### src/rtl/rr_stream_mux_if.sv
// Stream bundle between N_CH producers, the merging mux and a single consumer.
// The master side drives the input streams and consumer ready; the slave side is the mux.
interface rr_stream_mux_if #(
  parameter int N_CH  = 4,
  parameter int WIDTH = 8
);
  localparam int CHW = $clog2(N_CH);

  logic [N_CH-1:0]       in_valid;
  logic [N_CH*WIDTH-1:0] in_data;
  logic [N_CH-1:0]       in_ready;
  logic                  out_valid;
  logic [WIDTH-1:0]      out_data;
  logic [CHW-1:0]        out_ch;
  logic                  out_ready;

  modport master (
    output in_valid, in_data, out_ready,
    input  in_ready, out_valid, out_data, out_ch
  );

  modport slave (
    input  in_valid, in_data, out_ready,
    output in_ready, out_valid, out_data, out_ch
  );
endinterface

### src/rtl/rr_stream_mux.sv
// Merges N_CH valid/ready streams onto one registered output stream tagged with the
// source channel; round-robin (MODE 0) or lowest-index-first (MODE 1) arbitration.
module rr_stream_mux #(
  parameter  int N_CH  = 4,
  parameter  int WIDTH = 8,
  parameter  int MODE  = 0,
  localparam int CHW   = $clog2(N_CH)
) (
  input  logic          clk,
  input  logic          areset_n,
  rr_stream_mux_if.slave bus
);

  if (N_CH < 2 || N_CH > 16 || WIDTH < 1 || (MODE != 0 && MODE != 1)) begin : g_param_check
    $error("rr_stream_mux: illegal parameter set");
  end

  logic [CHW-1:0]    ptr;
  logic [CHW-1:0]    start_p0;
  logic [2*N_CH-2:0] dbl_p0;
  logic [N_CH-1:0]   rot_p0;
  logic              found_p0;
  logic [CHW-1:0]    offs_p0;
  logic [CHW:0]      sum_p0;
  logic [CHW-1:0]    gnt_idx_p0;
  logic [N_CH-1:0]   gnt_p0;
  logic [WIDTH-1:0]  data_p0;
  logic [CHW-1:0]    ptr_nxt_p0;
  logic              can_load;
  logic              xfer_p0;

  logic              vld_p1;
  logic [WIDTH-1:0]  data_p1;
  logic [CHW-1:0]    ch_p1;

  // ---- p0: combinational grant from in_valid and the round-robin pointer ----
  // Rotate the request vector so the search always starts at bit 0, then map the
  // winning offset back to an absolute channel index modulo N_CH.
  always_comb begin
    start_p0 = (MODE == 0) ? ptr : '0;
    dbl_p0   = {bus.in_valid[N_CH-2:0], bus.in_valid};
    rot_p0   = dbl_p0[N_CH-1:0];
    for (int s = 0; s < N_CH; s++) begin
      if (start_p0 == CHW'(s)) rot_p0 = dbl_p0[s +: N_CH];
    end

    found_p0 = 1'b0;
    offs_p0  = '0;
    for (int k = N_CH - 1; k >= 0; k--) begin
      if (rot_p0[k]) begin
        found_p0 = 1'b1;
        offs_p0  = CHW'(k);
      end
    end

    sum_p0 = {1'b0, start_p0} + {1'b0, offs_p0};
    if (sum_p0 >= (CHW+1)'(N_CH)) sum_p0 = sum_p0 - (CHW+1)'(N_CH);
    gnt_idx_p0 = sum_p0[CHW-1:0];
  end

  always_comb begin
    gnt_p0  = '0;
    data_p0 = '0;
    for (int k = 0; k < N_CH; k++) begin
      if (gnt_idx_p0 == CHW'(k)) begin
        gnt_p0[k] = found_p0;
        data_p0   = bus.in_data[k*WIDTH +: WIDTH];
      end
    end
  end

  // The register may load when empty or when its word leaves on this same edge.
  assign can_load     = ~vld_p1 | bus.out_ready;
  assign xfer_p0      = found_p0 & can_load;
  assign bus.in_ready = gnt_p0 & {N_CH{can_load & areset_n}};
  assign ptr_nxt_p0   = (gnt_idx_p0 == CHW'(N_CH - 1)) ? '0 : gnt_idx_p0 + CHW'(1);

  // ---- p1: output register ----
  always_ff @(posedge clk or negedge areset_n) begin
    if (!areset_n) begin
      vld_p1  <= 1'b0;
      data_p1 <= '0;
      ch_p1   <= '0;
      ptr     <= '0;
    end else if (xfer_p0) begin
      vld_p1  <= 1'b1;
      data_p1 <= data_p0;
      ch_p1   <= gnt_idx_p0;
      if (MODE == 0) ptr <= ptr_nxt_p0;
    end else if (bus.out_ready) begin
      vld_p1 <= 1'b0;
    end
  end

  assign bus.out_valid = vld_p1;
  assign bus.out_data  = data_p1;
  assign bus.out_ch    = ch_p1;

endmodule
### src/flat_wrapper.sv
// flat-port wrapper written by rule: the top's interface ports become plain ports
module rr_stream_mux_flat 
#(
  parameter  int N_CH  = 4,
  parameter  int WIDTH = 8,
  parameter  int MODE  = 0,
  localparam int CHW   = $clog2(N_CH)
)
  (clk, areset_n, bus_in_valid, bus_in_data, bus_out_ready, bus_in_ready, bus_out_valid, bus_out_data, bus_out_ch);
  rr_stream_mux_if #(.N_CH(N_CH), .WIDTH(WIDTH)) bus_i ();
  input  logic clk;
  input  logic areset_n;
  input wire logic [$bits(bus_i.in_valid)-1:0] bus_in_valid;
  input wire logic [$bits(bus_i.in_data)-1:0] bus_in_data;
  input wire logic [$bits(bus_i.out_ready)-1:0] bus_out_ready;
  output wire logic [$bits(bus_i.in_ready)-1:0] bus_in_ready;
  output wire logic [$bits(bus_i.out_valid)-1:0] bus_out_valid;
  output wire logic [$bits(bus_i.out_data)-1:0] bus_out_data;
  output wire logic [$bits(bus_i.out_ch)-1:0] bus_out_ch;
  assign bus_i.in_valid = bus_in_valid;
  assign bus_i.in_data = bus_in_data;
  assign bus_i.out_ready = bus_out_ready;
  assign bus_in_ready = bus_i.in_ready;
  assign bus_out_valid = bus_i.out_valid;
  assign bus_out_data = bus_i.out_data;
  assign bus_out_ch = bus_i.out_ch;
  rr_stream_mux #(.N_CH(N_CH), .WIDTH(WIDTH), .MODE(MODE)) u_core (.clk(clk), .areset_n(areset_n), .bus(bus_i));
endmodule
### config.mk
export PLATFORM = asap7
export DESIGN_NAME = rr_stream_mux_flat
export DESIGN_NICKNAME = d
export VERILOG_FILES = /design/src/rtl/rr_stream_mux_if.sv /design/src/rtl/rr_stream_mux.sv /design/src/flat_wrapper.sv
export SDC_FILE = /design/constraint.sdc
export NUM_CORES = 1
export LEC_CHECK = 0
export BUFFER_PORTS_ARGS = -buffer_cell BUFx2_ASAP7_75t_R
export CAP_MARGIN = 25
export CORE_ASPECT_RATIO = 1.75
export CORE_MARGIN = 1.2
export CORE_UTILIZATION = 53
export CORNER = TC
export DETAILED_ROUTE_END_ITERATION = 6
export PLACE_DENSITY = 0.86
export REMOVE_ABC_BUFFERS = 1
export SYNTH_ARGS = -nofsm -noshare
export SYNTH_HDL_FRONTEND = slang
export SYNTH_SLANG_ARGS = --single-unit
### constraint.sdc
# times in ps, capacitances in fF
create_clock -name clk -period 355 [get_ports clk]
set_input_delay 71 -clock clk [delete_from_list [all_inputs] [get_ports clk]]
set_output_delay 71 -clock clk [all_outputs]
set_load 1 [all_outputs]
* Word level (Yosys, flattened, before mapping)
Index checks and enable logic that the tools add are counted.
** Cells by class
- $mul :: 0
- Reductions and logical operators :: 2
- Shifts and indexed selects :: 0
- Add/subtract/negate cells :: 3
- Order comparisons :: 1
- Bitwise logic cells :: 5
- Div/mod/pow operators :: 0
- Equality and inequality tests :: 6
- Muxes and demuxes :: 23
** Operators with widths (number)
- 2-to-1 mux 8 bit :: 4
- 2-to-1 mux 2 bit :: 6
- 2-to-1 mux 4 bit :: 3
- 2-to-1 mux 1 bit :: 10
- == test 2 bit (second input constant) :: 4
- bitwise AND 4 bit :: 1
- == test 2 x 1 -> 1 bit (second input constant) :: 2
- adder 2 x 2 -> 3 bit :: 1
- greater-or-equal comparator 3 bit (second input constant) :: 1
- adder 2 x 1 -> 2 bit (second input constant) :: 1
- bitwise AND 1 bit :: 2
- logical NOT 2 bit :: 1
- nonzero test 2 bit :: 1
- subtractor 2 x 1 -> 2 bit (second input constant) :: 1
- NOT 1 bit :: 1
- bitwise OR 1 bit :: 1
** Storage, ports and cells
- Bits in writable memories :: 0
- Register bits :: 13
- Memories kept :: 0
- Output and inout port bits :: 15
- ROM bits :: 0
- Bits of input ports :: 39
- Bits in latches :: 0

* Depth between registers and ports, before layout
Gate-level depths: netlist of run 1.
- Word-level depth :: 16
- Gate-level depth with buffers :: 7
- Gate-level depth less buffers :: 5

* Least setup slack after synthesis of run 1
No wires, ideal clock.
- Kind :: in2out
- Start :: input bus_in_valid[3]
- End :: output bus_in_ready[1]
- Arrival :: 215.8 ps
- Cell stages on the path :: 5
- Slack :: 68.2 ps
- Buffers on the path :: 2
- Required time :: 284.0 ps
- Path through :: BUFx6f > OR3x2 > OA22x2 > BUFx2 > AND3x1
** On the way
- Word-level cells in the longest chain between the ends :: 13
- Elaborated cells on any way between the ends :: 18
- Classes of those cells :: add/sub: 2; order compare: 1; eq/ne: 1; mux: 13; bitwise: 1
** Ends and longest elaborated chain
- start: declaration :: line flat_wrapper.sv:13 : input wire logic [$bits(bus_i.in_valid)-1:0] bus_in_valid;
- 2-to-1 mux 4 bit (2 in a row) :: line rr_stream_mux.sv:44 : if (start_p0 == CHW'(s)) rot_p0 = dbl_p0[s +: N_CH];
- 2-to-1 mux 4 bit (*) :: line rr_stream_mux.sv:44
- 2-to-1 mux 2 bit (4 in a row) :: line rr_stream_mux.sv:50 : if (rot_p0[k]) begin
- adder 2 x 2 -> 3 bit :: line rr_stream_mux.sv:56 : sum_p0 = {1'b0, start_p0} + {1'b0, offs_p0};
- greater-or-equal comparator 3 bit / subtractor 2 x 1 -> 2 bit (equally long branches) :: line rr_stream_mux.sv:57 : if (sum_p0 >= (CHW+1)'(N_CH)) sum_p0 = sum_p0 - (CHW+1)'(N_CH);
- 2-to-1 mux 2 bit :: line rr_stream_mux.sv:57
- == test 2 x 1 -> 1 bit :: line rr_stream_mux.sv:65 : if (gnt_idx_p0 == CHW'(k)) begin
- 2-to-1 mux 1 bit (*) :: line rr_stream_mux.sv:65
- bitwise AND 4 bit (*) :: line rr_stream_mux.sv:75 : assign bus.in_ready = gnt_p0 & {N_CH{can_load & areset_n}};
- end: declaration :: line flat_wrapper.sv:16 : output wire logic [$bits(bus_i.in_ready)-1:0] bus_in_ready;
Every way passes the cells marked *; elsewhere a longest branch is shown, timed or not.

* Worst setup path in the final report of run 1
- Start :: register u_core.ptr[0]
- End :: output bus_in_ready[2]
** On the way
- Word-level cells in the longest chain between the ends :: 14
- Elaborated cells on any way between the ends :: 21
- Classes of those cells :: add/sub: 2; order compare: 1; eq/ne: 4; mux: 13; bitwise: 1
** Ends and longest elaborated chain
- start: declaration :: line rr_stream_mux.sv:18 : logic [CHW-1:0] ptr;
- start signal: assignment :: line rr_stream_mux.sv:89 : if (MODE == 0) ptr <= ptr_nxt_p0;
- == test 2 x 1 -> 1 bit :: line rr_stream_mux.sv:44
- 2-to-1 mux 4 bit (3 in a row) :: line rr_stream_mux.sv:44
- 2-to-1 mux 2 bit (4 in a row) :: line rr_stream_mux.sv:50
- adder 2 x 2 -> 3 bit :: line rr_stream_mux.sv:56
- greater-or-equal comparator 3 bit / subtractor 2 x 1 -> 2 bit (equally long branches) :: line rr_stream_mux.sv:57
- 2-to-1 mux 2 bit :: line rr_stream_mux.sv:57
- == test 2 bit :: line rr_stream_mux.sv:65
- 2-to-1 mux 1 bit (*) :: line rr_stream_mux.sv:65
- bitwise AND 4 bit (*) :: line rr_stream_mux.sv:75
Marks and branches as above.

==> impl_metrics.py, run 1 <==
metrics = {
    "run_status": {
        "outcome": "complete, no violations",
    },
    "detailed_routing": {
        "routed_wire_length_per_instance_um": 1.801,
        "drtPass1Iterations": 4,
        "drt.antenna.violating_nets": 0,
        "dr.first_iter.drc_count": 59,
        "drt_drc_violations_left": 0,
        "drt_wl_total_um": 443,
        "route.vias.total": 1567,
        "avgViaCountPerCell": 6.370,
    },
    "global_routing": {
        "globalRoutem4Util": 0.01123,
        "global_route.usage.m2": 0.1356,
        "first_global_vias": 1486,
        "groute.usage.overall": 0.08327,
        "grt.m3_usage": 0.1930,
        "first_pass_grt_wire_length_um": 689,
        "globalRoute.busiestLayer": "M3",
        "grt_max_degree": 18,
        "globalRoute.totalOverflow": 0,
    },
    "cts": {
        "postCtsHoldBufs": 0,
        "worst_setup_hold_path_clk_slew_ps": 25,
        "cts_tree": "built",
        "cts.sinks": 13,
        "post_cts.resized_instances": 0,
        "cts-htree-levels": 1,
        "post_cts.repair.setup_buffers": 3,
        "ctsRootBufferMaster": "BUFx2_ASAP7_75t_R",
        "worstSkewPairLatency_ps": 42,
        "tritoncts.num_buffers": 3,
        "clockBufferDepth": 2,
    },
    "logic_synthesis": {
        "syn-mean-instance-area_sq_um": 0.1353,
        "syn_inst": 124,
        "synth_largest_type_area_fraction": 0.2937,
        "synth.top_cells.by_area": "DFFASRHQNx1_ASAP7_75t_R 29%, AO221x1_ASAP7_75t_R 8.7%, OA22x2_ASAP7_75t_R 7.8%",
        "synth_seq_cells": 13,
        "synthDistinctLibCells": 29,
        "synth-seq-area-share": 0.2937,
        "netlist_area_sq_um": 16.78,
        "yosys.area.top_type": "DFFASRHQNx1_ASAP7_75t_R",
        "most_used_dff_post_synth": "DFFASRHQNx1_ASAP7_75t_R",
        "synth_warn": 1,
        "synth-async-reset-ratio": 1.000,
    },
    "place": {
        "placed_cells": 239,
        "post-place-ws_ps": 29.36,
        "detailedPlacementHpwl_um": 367.4,
        "finalWeightedCongestion": 0.5678,
        "buffer_ports.inserted": 53,
    },
    "sta": {
        "max_freq_ghz": 2.931,
        "min_period_over_period": 0.9612,
        "max_slew_margin": 0.6661,
        "timing.final.crit_period_ps": 341.2,
        "final-hold-violation-count": 0,
        "tns_ps": 0,
        "finalMaxSlewViolations": 0,
        "unrepaired_setup_endpoints_after_global_routing": "false",
        "final_number_of_setup_violating_endpoints": 0,
        "fin_skew_ps": 3.111,
        "max_slew.worst_pin.slew_ps": 106.9,
        "timing.final.ws_setup_ps": 13.76,
    },
    "critical_path": {
        "worstSetupEndpointType": "output port",
        "setup.worst_path.start_class": "register",
        "reg2regPathDepth": 7,
        "critical_path_peak_fanout": 9,
        "criticalPathCategory": "reg -> out",
        "timing.rr.end": "u_core.bus.out_data[2]$_DFFE_PN0P_",
        "worst-endpoint-arrival_ps": 270,
        "timing.rr.start": "u_core.ptr[0]$_DFFE_PN0P_",
        "critical_path_required_ps": 284,
        "reg2reg_slack_ps": 97,
    },
    "floorplan": {
        "die-height_um": 9.843,
        "placeableCoreArea_sq_um": 30.31,
        "floorplan.die_area_sq_um": 65.49,
        "placementRows": 27,
        "top_level_ports": 54,
        "initial_core_util": 0.5536,
        "dieWidth_um": 6.653,
    },
    "layout": {
        "regArea_sq_um": 4.928,
        "mostFrequentLayoutCell": "BUFx2_ASAP7_75t_R",
        "fillerInstances": 166,
        "antenna-diode-count": 0,
        "multiInputGateArea_sq_um": 9.987,
        "drive_gt1_frac": 0.5052,
        "area_growth_syn_to_layout_pct": 35.53,
        "layout_common_cells": "57 x BUFx2_ASAP7_75t_R, 15 x INVx1_ASAP7_75t_R, 13 x DFFASRHQNx1_ASAP7_75t_R, 13 x TIEHIx1_ASAP7_75t_R, 10 x AO221x1_ASAP7_75t_R",
        "design.final.nets": 232,
        "number_of_cells_in_the_finished_layout_apart_from_fillers": 246,
    },
    "run": {
        "drv.max_cap_violation_count": 0,
    },
    "power": {
        "peakVddDrop_uv": 2579,
        "power.density_cell_area_nw_per_um2": 8542,
        "power_leakage_nw": 14.91,
    },
    "worst_hold_path": {
        "worst_hold_path_type": "in -> async",
    },
}
Yosys cell counts, drive strengths merged (2+ instances only):
cell type and instances:
OA21 3, AOI211 3, AOI21 4, INV 17, OAI21 2, OA211 4
OA22 9, AO21 7, OR3 7, AND2 7, BUF 9, AND3 9
DFFASRHQN 13, AO22 7, NOR2 3, NAND2 2, AO221 10, OAI22 2
cells by family (layout without fill, tap and decap cells):
family | Yosys count | in the layout | synth area share
and+or+nand+nor | 30 | 30 | 0.1720
other | 1 | 13 | 0.002606
buffers and inverters | 26 | 82 | 0.1086
AOI/OAI and AO/OA | 54 | 54 | 0.4231
DFF | 13 | 13 | 0.2937
per-layer routing:
metal / up-vias / routed length [um]
M7: - / 0
M6: 0 / 0
M5: 0 / 45
M4: 46 / 30
M3: 108 / 242
M2: 823 / 125
M1: 590 / -
worst max-delay path by stage:
stage | cells after the start | slack, ps | to | startpoint
floorplan | 3 | 57 | bus_in_ready[1] | u_core.ptr[1]$_DFFE_PN0P_
CTS | 6 | 16 | bus_in_ready[2] | u_core.ptr[0]$_DFFE_PN0P_
global route | 6 | 5 | bus_in_ready[2] | u_core.ptr[0]$_DFFE_PN0P_
detailed placement | 6 | 29 | bus_in_ready[2] | bus_in_valid[3]
finish | 6 | 14 | bus_in_ready[2] | u_core.ptr[0]$_DFFE_PN0P_
global placement | 6 | 33 | bus_in_ready[2] | bus_in_valid[3]
report_power, final:
part           total (mW)  internal (mW)  leakage, nW  switching (mW)
Clock              0.0256         0.0114        0.273          0.0141
Sequential         0.0597         0.0549         2.41         0.00476
Combinational       0.109         0.0559         12.2          0.0531
Total               0.194          0.122         14.9          0.0720
per-stage QoR:
step | instance area, sq um | util | power [mW] | hold WS [ps]
final | 22.74 | 0.7504 | 0.1943 | 30.18
after global routing | 22.74 | 0.7504 | 0.2018 | 28.52
after CTS | 22.74 | 0.7504 | 0.1944 | 29.98
after detailed placement | 22.13 | 0.7302 | 0.1646 | 58.21
after global placement | 22.13 | 0.7302 | 0.1625 | 57.79
after floorplan | 16.26 | - | 0.1295 | 49.84
cell type report:
class / instances / area share
tap: 54 / 0.06923
inverter: 17 / 0.03397
timing repair buffer: 61 / 0.2032
multi-input combinational: 84 / 0.4391
sequential: 13 / 0.2167
tie: 13 / 0.02500
clock buffer: 4 / 0.01282
sequential cells by signal (all words and copies together), names as in the netlist:
name,count
u_core.bus.out_data,8
u_core.ptr,2
u_core.bus.out_valid,1
u_core.bus.out_ch,2
critical path, cell delays in order (launching register included):
cell	delay, ps
DFFASRHQNx1_ASAP7_75t_R	63
BUFx6f_ASAP7_75t_R	26
NAND2x1_ASAP7_75t_R	24
AO22x1_ASAP7_75t_R	32
AO21x2_ASAP7_75t_R	33
AND3x1_ASAP7_75t_R	28
BUFx2_ASAP7_75t_R	19
Note: power is estimated with default switching activity, not from simulation.
==> inputs of run 2 (changes only) <==
Settings changed: CORE_MARGIN 1.2 to 2.5.
==> run 2 against run 1 <==
Net effect: worst setup slack worse by 1.7 ps; register-to-register slack better by 3 ps; core utilization is 0.21 points higher; critical path type unchanged; critical endpoint is now bus_in_ready[0]; largest cell class unchanged; largest power group unchanged.
==> impl_metrics.py, run 2 (synthesized netlist as in run 1, its figures left out) <==
metrics = {
    "floorplan": {
        "placeableCoreArea_sq_um": 29.57,
        "floorplan.die_area_sq_um": 115.1,
        "initial_core_util": 0.5676,
        "placementRows": 26,
        "die-height_um": 12.44,
        "top_level_ports": 54,
        "dieWidth_um": 9.253,
    },
    "critical_path": {
        "crit_path_slowest_cell": "DFFASRHQNx1_ASAP7_75t_R",
        "worstSetupEndpointType": "output port",
        "worst-endpoint-arrival_ps": 272,
        "cell_chain_of_the_critical_path": "BUFx3, AND2x2, OAI22x1, AO33x2, AND3x1, BUFx2",
        "critical_path_required_ps": 284,
        "setup.worst_path.start_class": "register",
        "criticalPathCategory": "reg -> out",
        "critical_path_peak_fanout": 9,
        "timing.critical_path.slowest_cell_delay_ps": 58,
    },
    "power": {
        "peakVddDrop_uv": 2201,
        "power_leakage_nw": 14.33,
        "power.density_cell_area_nw_per_um2": 8491,
    },
    "detailed_routing": {
        "routed_wire_length_per_instance_um": 2.084,
        "avgViaCountPerCell": 6.351,
        "m2Wirelength_um": 152,
        "detailroute.wirelength.m3_um": 235,
        "drt_wl_total_um": 498,
        "drtPass1Iterations": 4,
        "dr.first_iter.drc_count": 48,
        "detailroute.wirelength.m4_um": 51,
        "drt.antenna.violating_nets": 0,
        "route.vias.total": 1518,
        "drt_drc_violations_left": 0,
    },
    "place": {
        "finalWeightedCongestion": 0.5209,
        "detailedPlacementHpwl_um": 434.5,
        "buffer_ports.inserted": 53,
        "cell_area_after_placement_sq_um": 21.90,
    },
    "global_routing": {
        "globalRoute.totalOverflow": 0,
        "first_global_vias": 1518,
        "groute.usage.overall": 0.05165,
        "grt_max_degree": 18,
        "first_pass_grt_wire_length_um": 756,
    },
    "layout": {
        "fillerInstances": 170,
        "multiInputGateArea_sq_um": 10.05,
        "mostFrequentLayoutCell": "BUFx2_ASAP7_75t_R",
        "layout_common_cells": "57 x BUFx2_ASAP7_75t_R, 15 x INVx1_ASAP7_75t_R, 13 x DFFASRHQNx1_ASAP7_75t_R, 13 x TIEHIx1_ASAP7_75t_R, 10 x AO221x1_ASAP7_75t_R",
        "layout.cell_area.non_filler_sq_um": 22.25,
        "design.final.nets": 227,
        "drive_gt1_frac": 0.4973,
        "regArea_sq_um": 4.928,
        "number_of_flip_flops_under_the_largest_register_name": 8,
        "area_growth_syn_to_layout_pct": 32.58,
        "antenna-diode-count": 0,
    },
    "run_status": {
        "outcome": "complete, no violations",
    },
    "cts": {
        "cts-htree-levels": 1,
        "cts.sinks": 13,
        "clockBufferDepth": 2,
        "post_cts.repair.setup_buffers": 0,
        "postCtsHoldBufs": 0,
        "ctsRootBufferMaster": "BUFx2_ASAP7_75t_R",
        "worst_setup_hold_path_clk_slew_ps": 24,
        "tritoncts.num_buffers": 3,
        "cts_tree": "built",
        "worstSkewPairLatency_ps": 41,
    },
    "sta": {
        "min_period_over_period": 0.9660,
        "tns_ps": 0,
        "max_slew_margin": 0.6747,
        "max_slew.worst_pin.slew_ps": 104.1,
        "finalMaxSlewViolations": 0,
        "max_freq_ghz": 2.916,
        "fin_skew_ps": 2.893,
        "unrepaired_setup_endpoints_after_global_routing": "false",
        "final_number_of_setup_violating_endpoints": 0,
        "timing.final.crit_period_ps": 342.9,
        "final-hold-violation-count": 0,
    },
    "run": {
        "drv.max_cap_violation_count": 0,
    },
    "worst_hold_path": {
        "worst_hold_path_type": "in -> async",
    },
}
==> run 2: changes by cell type in the layout (fill, tap and decap cells not counted), sizes merged <==
cell	delta
BUF	-5
==> run 2: routing by layer <==
metal | up-vias | track usage | share of wire
M6 | 0 | 0 | 0
M7 | - | 0 | 0
M5 | 0 | 0.03340 | 0.12
M3 | 114 | 0.1063 | 0.47
M1 | 580 | - | -
M2 | 794 | 0.09042 | 0.31
M4 | 30 | 0.02231 | 0.10
==> run 2: per-stage QoR <==
step                hold slack (ps)  std cells  utilization  setup slack [ps]  total power, mW
floorplan                     49.84        127            -             57.20           0.1295
finish                        31.00        239       0.7525             12.05           0.1889
global route                  29.90        239       0.7525            0.6512           0.1973
CTS                           31.04        239       0.7505             9.878           0.1893
detailed placement            59.31        235       0.7406             17.11           0.1650
global placement              59.29        235       0.7406             22.08           0.1628
==> run 2: worst max-delay path, delay by kind of cell (launching register included) <==
family / cells / cell delay [ps]
buffers and inverters: 2 / 53
AOI/OAI and AO/OA: 2 / 67
and+or+nand+nor: 2 / 50
DFF: 1 / 58
==> run 2: power by group <==
part | switching (mW) | total, mW | internal [mW] | leakage [nW]
clock | 0.0136 | 0.0251 | 0.0114 | 0.273
combinational | 0.0529 | 0.105 | 0.0517 | 11.6
sequential | 0.00428 | 0.0592 | 0.0549 | 2.41
==> run 2: timing repair <==
item	4_1_cts	5_1_grt
gates resized for setup	0	1
setup endpoints to repair	0	2
endpoints found under the hold margin	0	0
==> run 2: path summary, 6_finish.rpt <==
path                                             startpoint                            endpoint  slack [ps]  cells past startpoint
hold reg to reg            u_core.bus.out_ch[1]$_DFFE_PN0P_    u_core.bus.out_ch[1]$_DFFE_PN0P_          59                      1
hold / removal                                     areset_n  u_core.bus.out_data[7]$_DFFE_PN0P_          31                      1
max in group asynchronous                          areset_n    u_core.bus.out_valid$_DFFE_PN0P_         302                      1
setup reg to reg                  u_core.ptr[0]$_DFFE_PN0P_  u_core.bus.out_data[0]$_DFFE_PN0P_         100                      6
setup / recovery                  u_core.ptr[0]$_DFFE_PN0P_                     bus_in_ready[0]          12                      6
min in group clk           u_core.bus.out_ch[1]$_DFFE_PN0P_    u_core.bus.out_ch[1]$_DFFE_PN0P_          59                      1
==> run 2: area by class of cell <==
class                           instances  area share
Clock buffer                            4     0.01311
Inverter                               17     0.03473
Multi-Input combinational cell         84      0.4515
Sequential cell                        13      0.2215
Tap cell                               52     0.06815
Tie cell                               13     0.02556
Timing Repair Buffer                   56      0.1855
==> inputs of run 3 (changes only) <==
Settings changed: CORE_UTILIZATION 53 to 55, CTS_BUF_LIST from default to BUFx2_ASAP7_75t_R, PLACE_DENSITY 0.86 to 0.89.
==> run 3 against run 2 <==
Net effect: clock-buffer cell count stayed put; sequential power is 1% higher; sequential cell count did not move; total power is 8.0% higher; routed wire length increased by 7.8%; largest cell class unchanged; largest power group unchanged.
==> impl_metrics.py, run 3 (synthesized netlist as in run 1, its figures left out) <==
metrics = {
    "critical_path": {
        "crit_path_end": "bus_in_ready[0]",
        "setup.worst_path.start_class": "register",
        "timing.rr.end": "u_core.bus.out_data[1]$_DFFE_PN0P_",
        "worst-endpoint-arrival_ps": 275,
        "cp_num_buf_inv": 2,
        "criticalPathCategory": "reg -> out",
        "crit_path_slowest_cell": "DFFASRHQNx1_ASAP7_75t_R",
        "crit_start": "u_core.ptr[0]$_DFFE_PN0P_",
        "critical_path_required_ps": 284,
        "reg2reg_slack_ps": 74,
        "timing.rr.start": "u_core.ptr[0]$_DFFE_PN0P_",
        "timing.critical_path.depth": 6,
        "worstSetupEndpointType": "output port",
        "reg2regPathDepth": 7,
        "cell_chain_of_the_critical_path": "BUFx3, AND2x2, OAI22x1, AO33x2, AND3x1, BUFx2",
        "critical_path_peak_fanout": 4,
        "critical-path-top-delay-family": "flip-flops",
        "timing.critical_path.slowest_cell_delay_ps": 81,
    },
    "detailed_routing": {
        "drt_drc_violations_left": 0,
        "avgViaCountPerCell": 6.302,
        "drt.antenna.violating_nets": 0,
        "m2Wirelength_um": 160,
        "detailroute.wirelength.m3_um": 266,
        "drtPass1Iterations": 3,
        "routed_wire_length_per_instance_um": 2.165,
        "dr.first_iter.drc_count": 48,
        "route.vias.total": 1563,
        "detailroute.wirelength.m4_um": 50,
        "drt_wl_total_um": 537,
    },
    "floorplan": {
        "dieWidth_um": 9.175,
        "die-height_um": 12.31,
        "placeableCoreArea_sq_um": 28.81,
        "top_level_ports": 54,
        "initial_core_util": 0.5825,
        "floorplan.die_area_sq_um": 112.9,
        "placementRows": 26,
    },
    "global_routing": {
        "grt_max_degree": 18,
        "first_pass_grt_wire_length_um": 766,
        "groute.usage.overall": 0.05370,
        "first_global_vias": 1503,
        "globalRoute.totalOverflow": 0,
    },
    "cts": {
        "ctsRootBufferMaster": "BUFx2_ASAP7_75t_R",
        "cts.sinks": 13,
        "clockBufferDepth": 2,
        "worstSkewPairLatency_ps": 42,
        "postCtsHoldBufs": 0,
        "cts-htree-levels": 1,
        "tritoncts.num_buffers": 3,
        "cts_tree": "built",
        "post_cts.resized_instances": 0,
        "worst_setup_hold_path_clk_slew_ps": 25,
    },
    "layout": {
        "multiInputGateArea_sq_um": 9.987,
        "drive_gt1_frac": 0.5153,
        "number_of_flip_flops_under_the_largest_register_name": 8,
        "antenna-diode-count": 0,
        "area_growth_syn_to_layout_pct": 37.62,
        "fillerInstances": 158,
        "design.final.nets": 236,
        "layout_common_cells": "57 x BUFx2_ASAP7_75t_R, 15 x INVx1_ASAP7_75t_R, 13 x DFFASRHQNx1_ASAP7_75t_R, 13 x TIEHIx1_ASAP7_75t_R",
        "regArea_sq_um": 4.928,
        "mostFrequentLayoutCell": "BUFx2_ASAP7_75t_R",
    },
    "sta": {
        "max_slew.worst_pin.slew_ps": 108.2,
        "max_slew_margin": 0.6620,
        "fin_skew_ps": 3.249,
        "final-hold-violation-count": 0,
        "max_freq_ghz": 2.889,
        "min_period_over_period": 0.9751,
        "tns_ps": 0,
        "unrepaired_setup_endpoints_after_global_routing": "false",
        "final_number_of_setup_violating_endpoints": 0,
        "timing.final.crit_period_ps": 346.2,
        "finalMaxSlewViolations": 0,
    },
    "worst_hold_path": {
        "worst_hold_path_type": "in -> async",
    },
    "place": {
        "finalWeightedCongestion": 0.5248,
        "buffer_ports.inserted": 53,
        "detailedPlacementHpwl_um": 438.2,
    },
    "run": {
        "drv.max_cap_violation_count": 0,
    },
    "power": {
        "peakVddDrop_uv": 3396,
        "power_leakage_nw": 15.47,
        "power.density_cell_area_nw_per_um2": 8839,
        "design_power_total_mw": 0.2041,
    },
    "run_status": {
        "outcome": "complete, no violations",
    },
}
[run 3: cell types whose count changed in the layout (fill, tap and decap cells not counted)]
cell	change
NAND2x2_ASAP7_75t_R	-1
BUFx6f_ASAP7_75t_R	+2
NAND2x1_ASAP7_75t_R	+1
BUFx3_ASAP7_75t_R	+7
[run 3: how the worst min path moves through the flow]
stage	start	endpoint	slack, ps	depth (start not counted)
after CTS	areset_n	u_core.bus.out_data[5]$_DFFE_PN0P_	31	1
after global routing	areset_n	u_core.bus.out_data[6]$_DFFE_PN0P_	30	1
after floorplan	areset_n	u_core.bus.out_ch[0]$_DFFE_PN0P_	50	0
final	areset_n	u_core.bus.out_data[7]$_DFFE_PN0P_	31	1
after global placement	u_core.bus.out_ch[1]$_DFFE_PN0P_	u_core.bus.out_ch[1]$_DFFE_PN0P_	58	1
after detailed placement	u_core.bus.out_ch[1]$_DFFE_PN0P_	u_core.bus.out_ch[1]$_DFFE_PN0P_	59	1
[run 3: power by group]
| part | switching [mW] | internal (mW) |
|---|---|---|
| registers | 0.00512 | 0.0549 |
| logic | 0.0560 | 0.0625 |
| clock network | 0.0142 | 0.0114 |
[run 3: area by class of cell]
cell class                 instances  share of cell area
tap                               52             0.06566
inverter                          17             0.03346
sequential                        13              0.2134
multi-input combinational         84              0.4324
timing repair buffer              65              0.2178
tie                               13             0.02462
clock buffer                       4             0.01263
[run 3: timing repair]
item,4_1_cts,5_1_grt
pin swaps,0,2
setup buffers,3,5
endpoints found under the setup margin,3,2
[run 3: metrics by stage]
| step | util | cells | setup slack [ps] | hold WS [ps] | area (sq um) |
|---|---|---|---|---|---|
| 2_1_floorplan | - | 127 | 57.20 | 49.84 | 16.26 |
| 3_3_place_gp | 0.7632 | 236 | 29.59 | 57.88 | 21.99 |
| 3_5_place_dp | 0.7632 | 236 | 26.43 | 59.19 | 21.99 |
| 4_1_cts | 0.7844 | 243 | 0.2266 | 30.89 | 22.60 |
| 5_1_grt | 0.8016 | 248 | 0.8521 | 30.08 | 23.09 |
| 6_report | 0.8016 | 248 | 8.842 | 30.99 | 23.09 |
[run 3: metal layers]
layer  vias to the layer above  track usage  part of all wire
M7                           -            0                 0
M4                          31      0.02290             0.093
M6                           0            0                 0
M2                         822      0.08627              0.30
M5                           0      0.03965              0.11
M1                         598            -                 -
M3                         112       0.1133              0.50
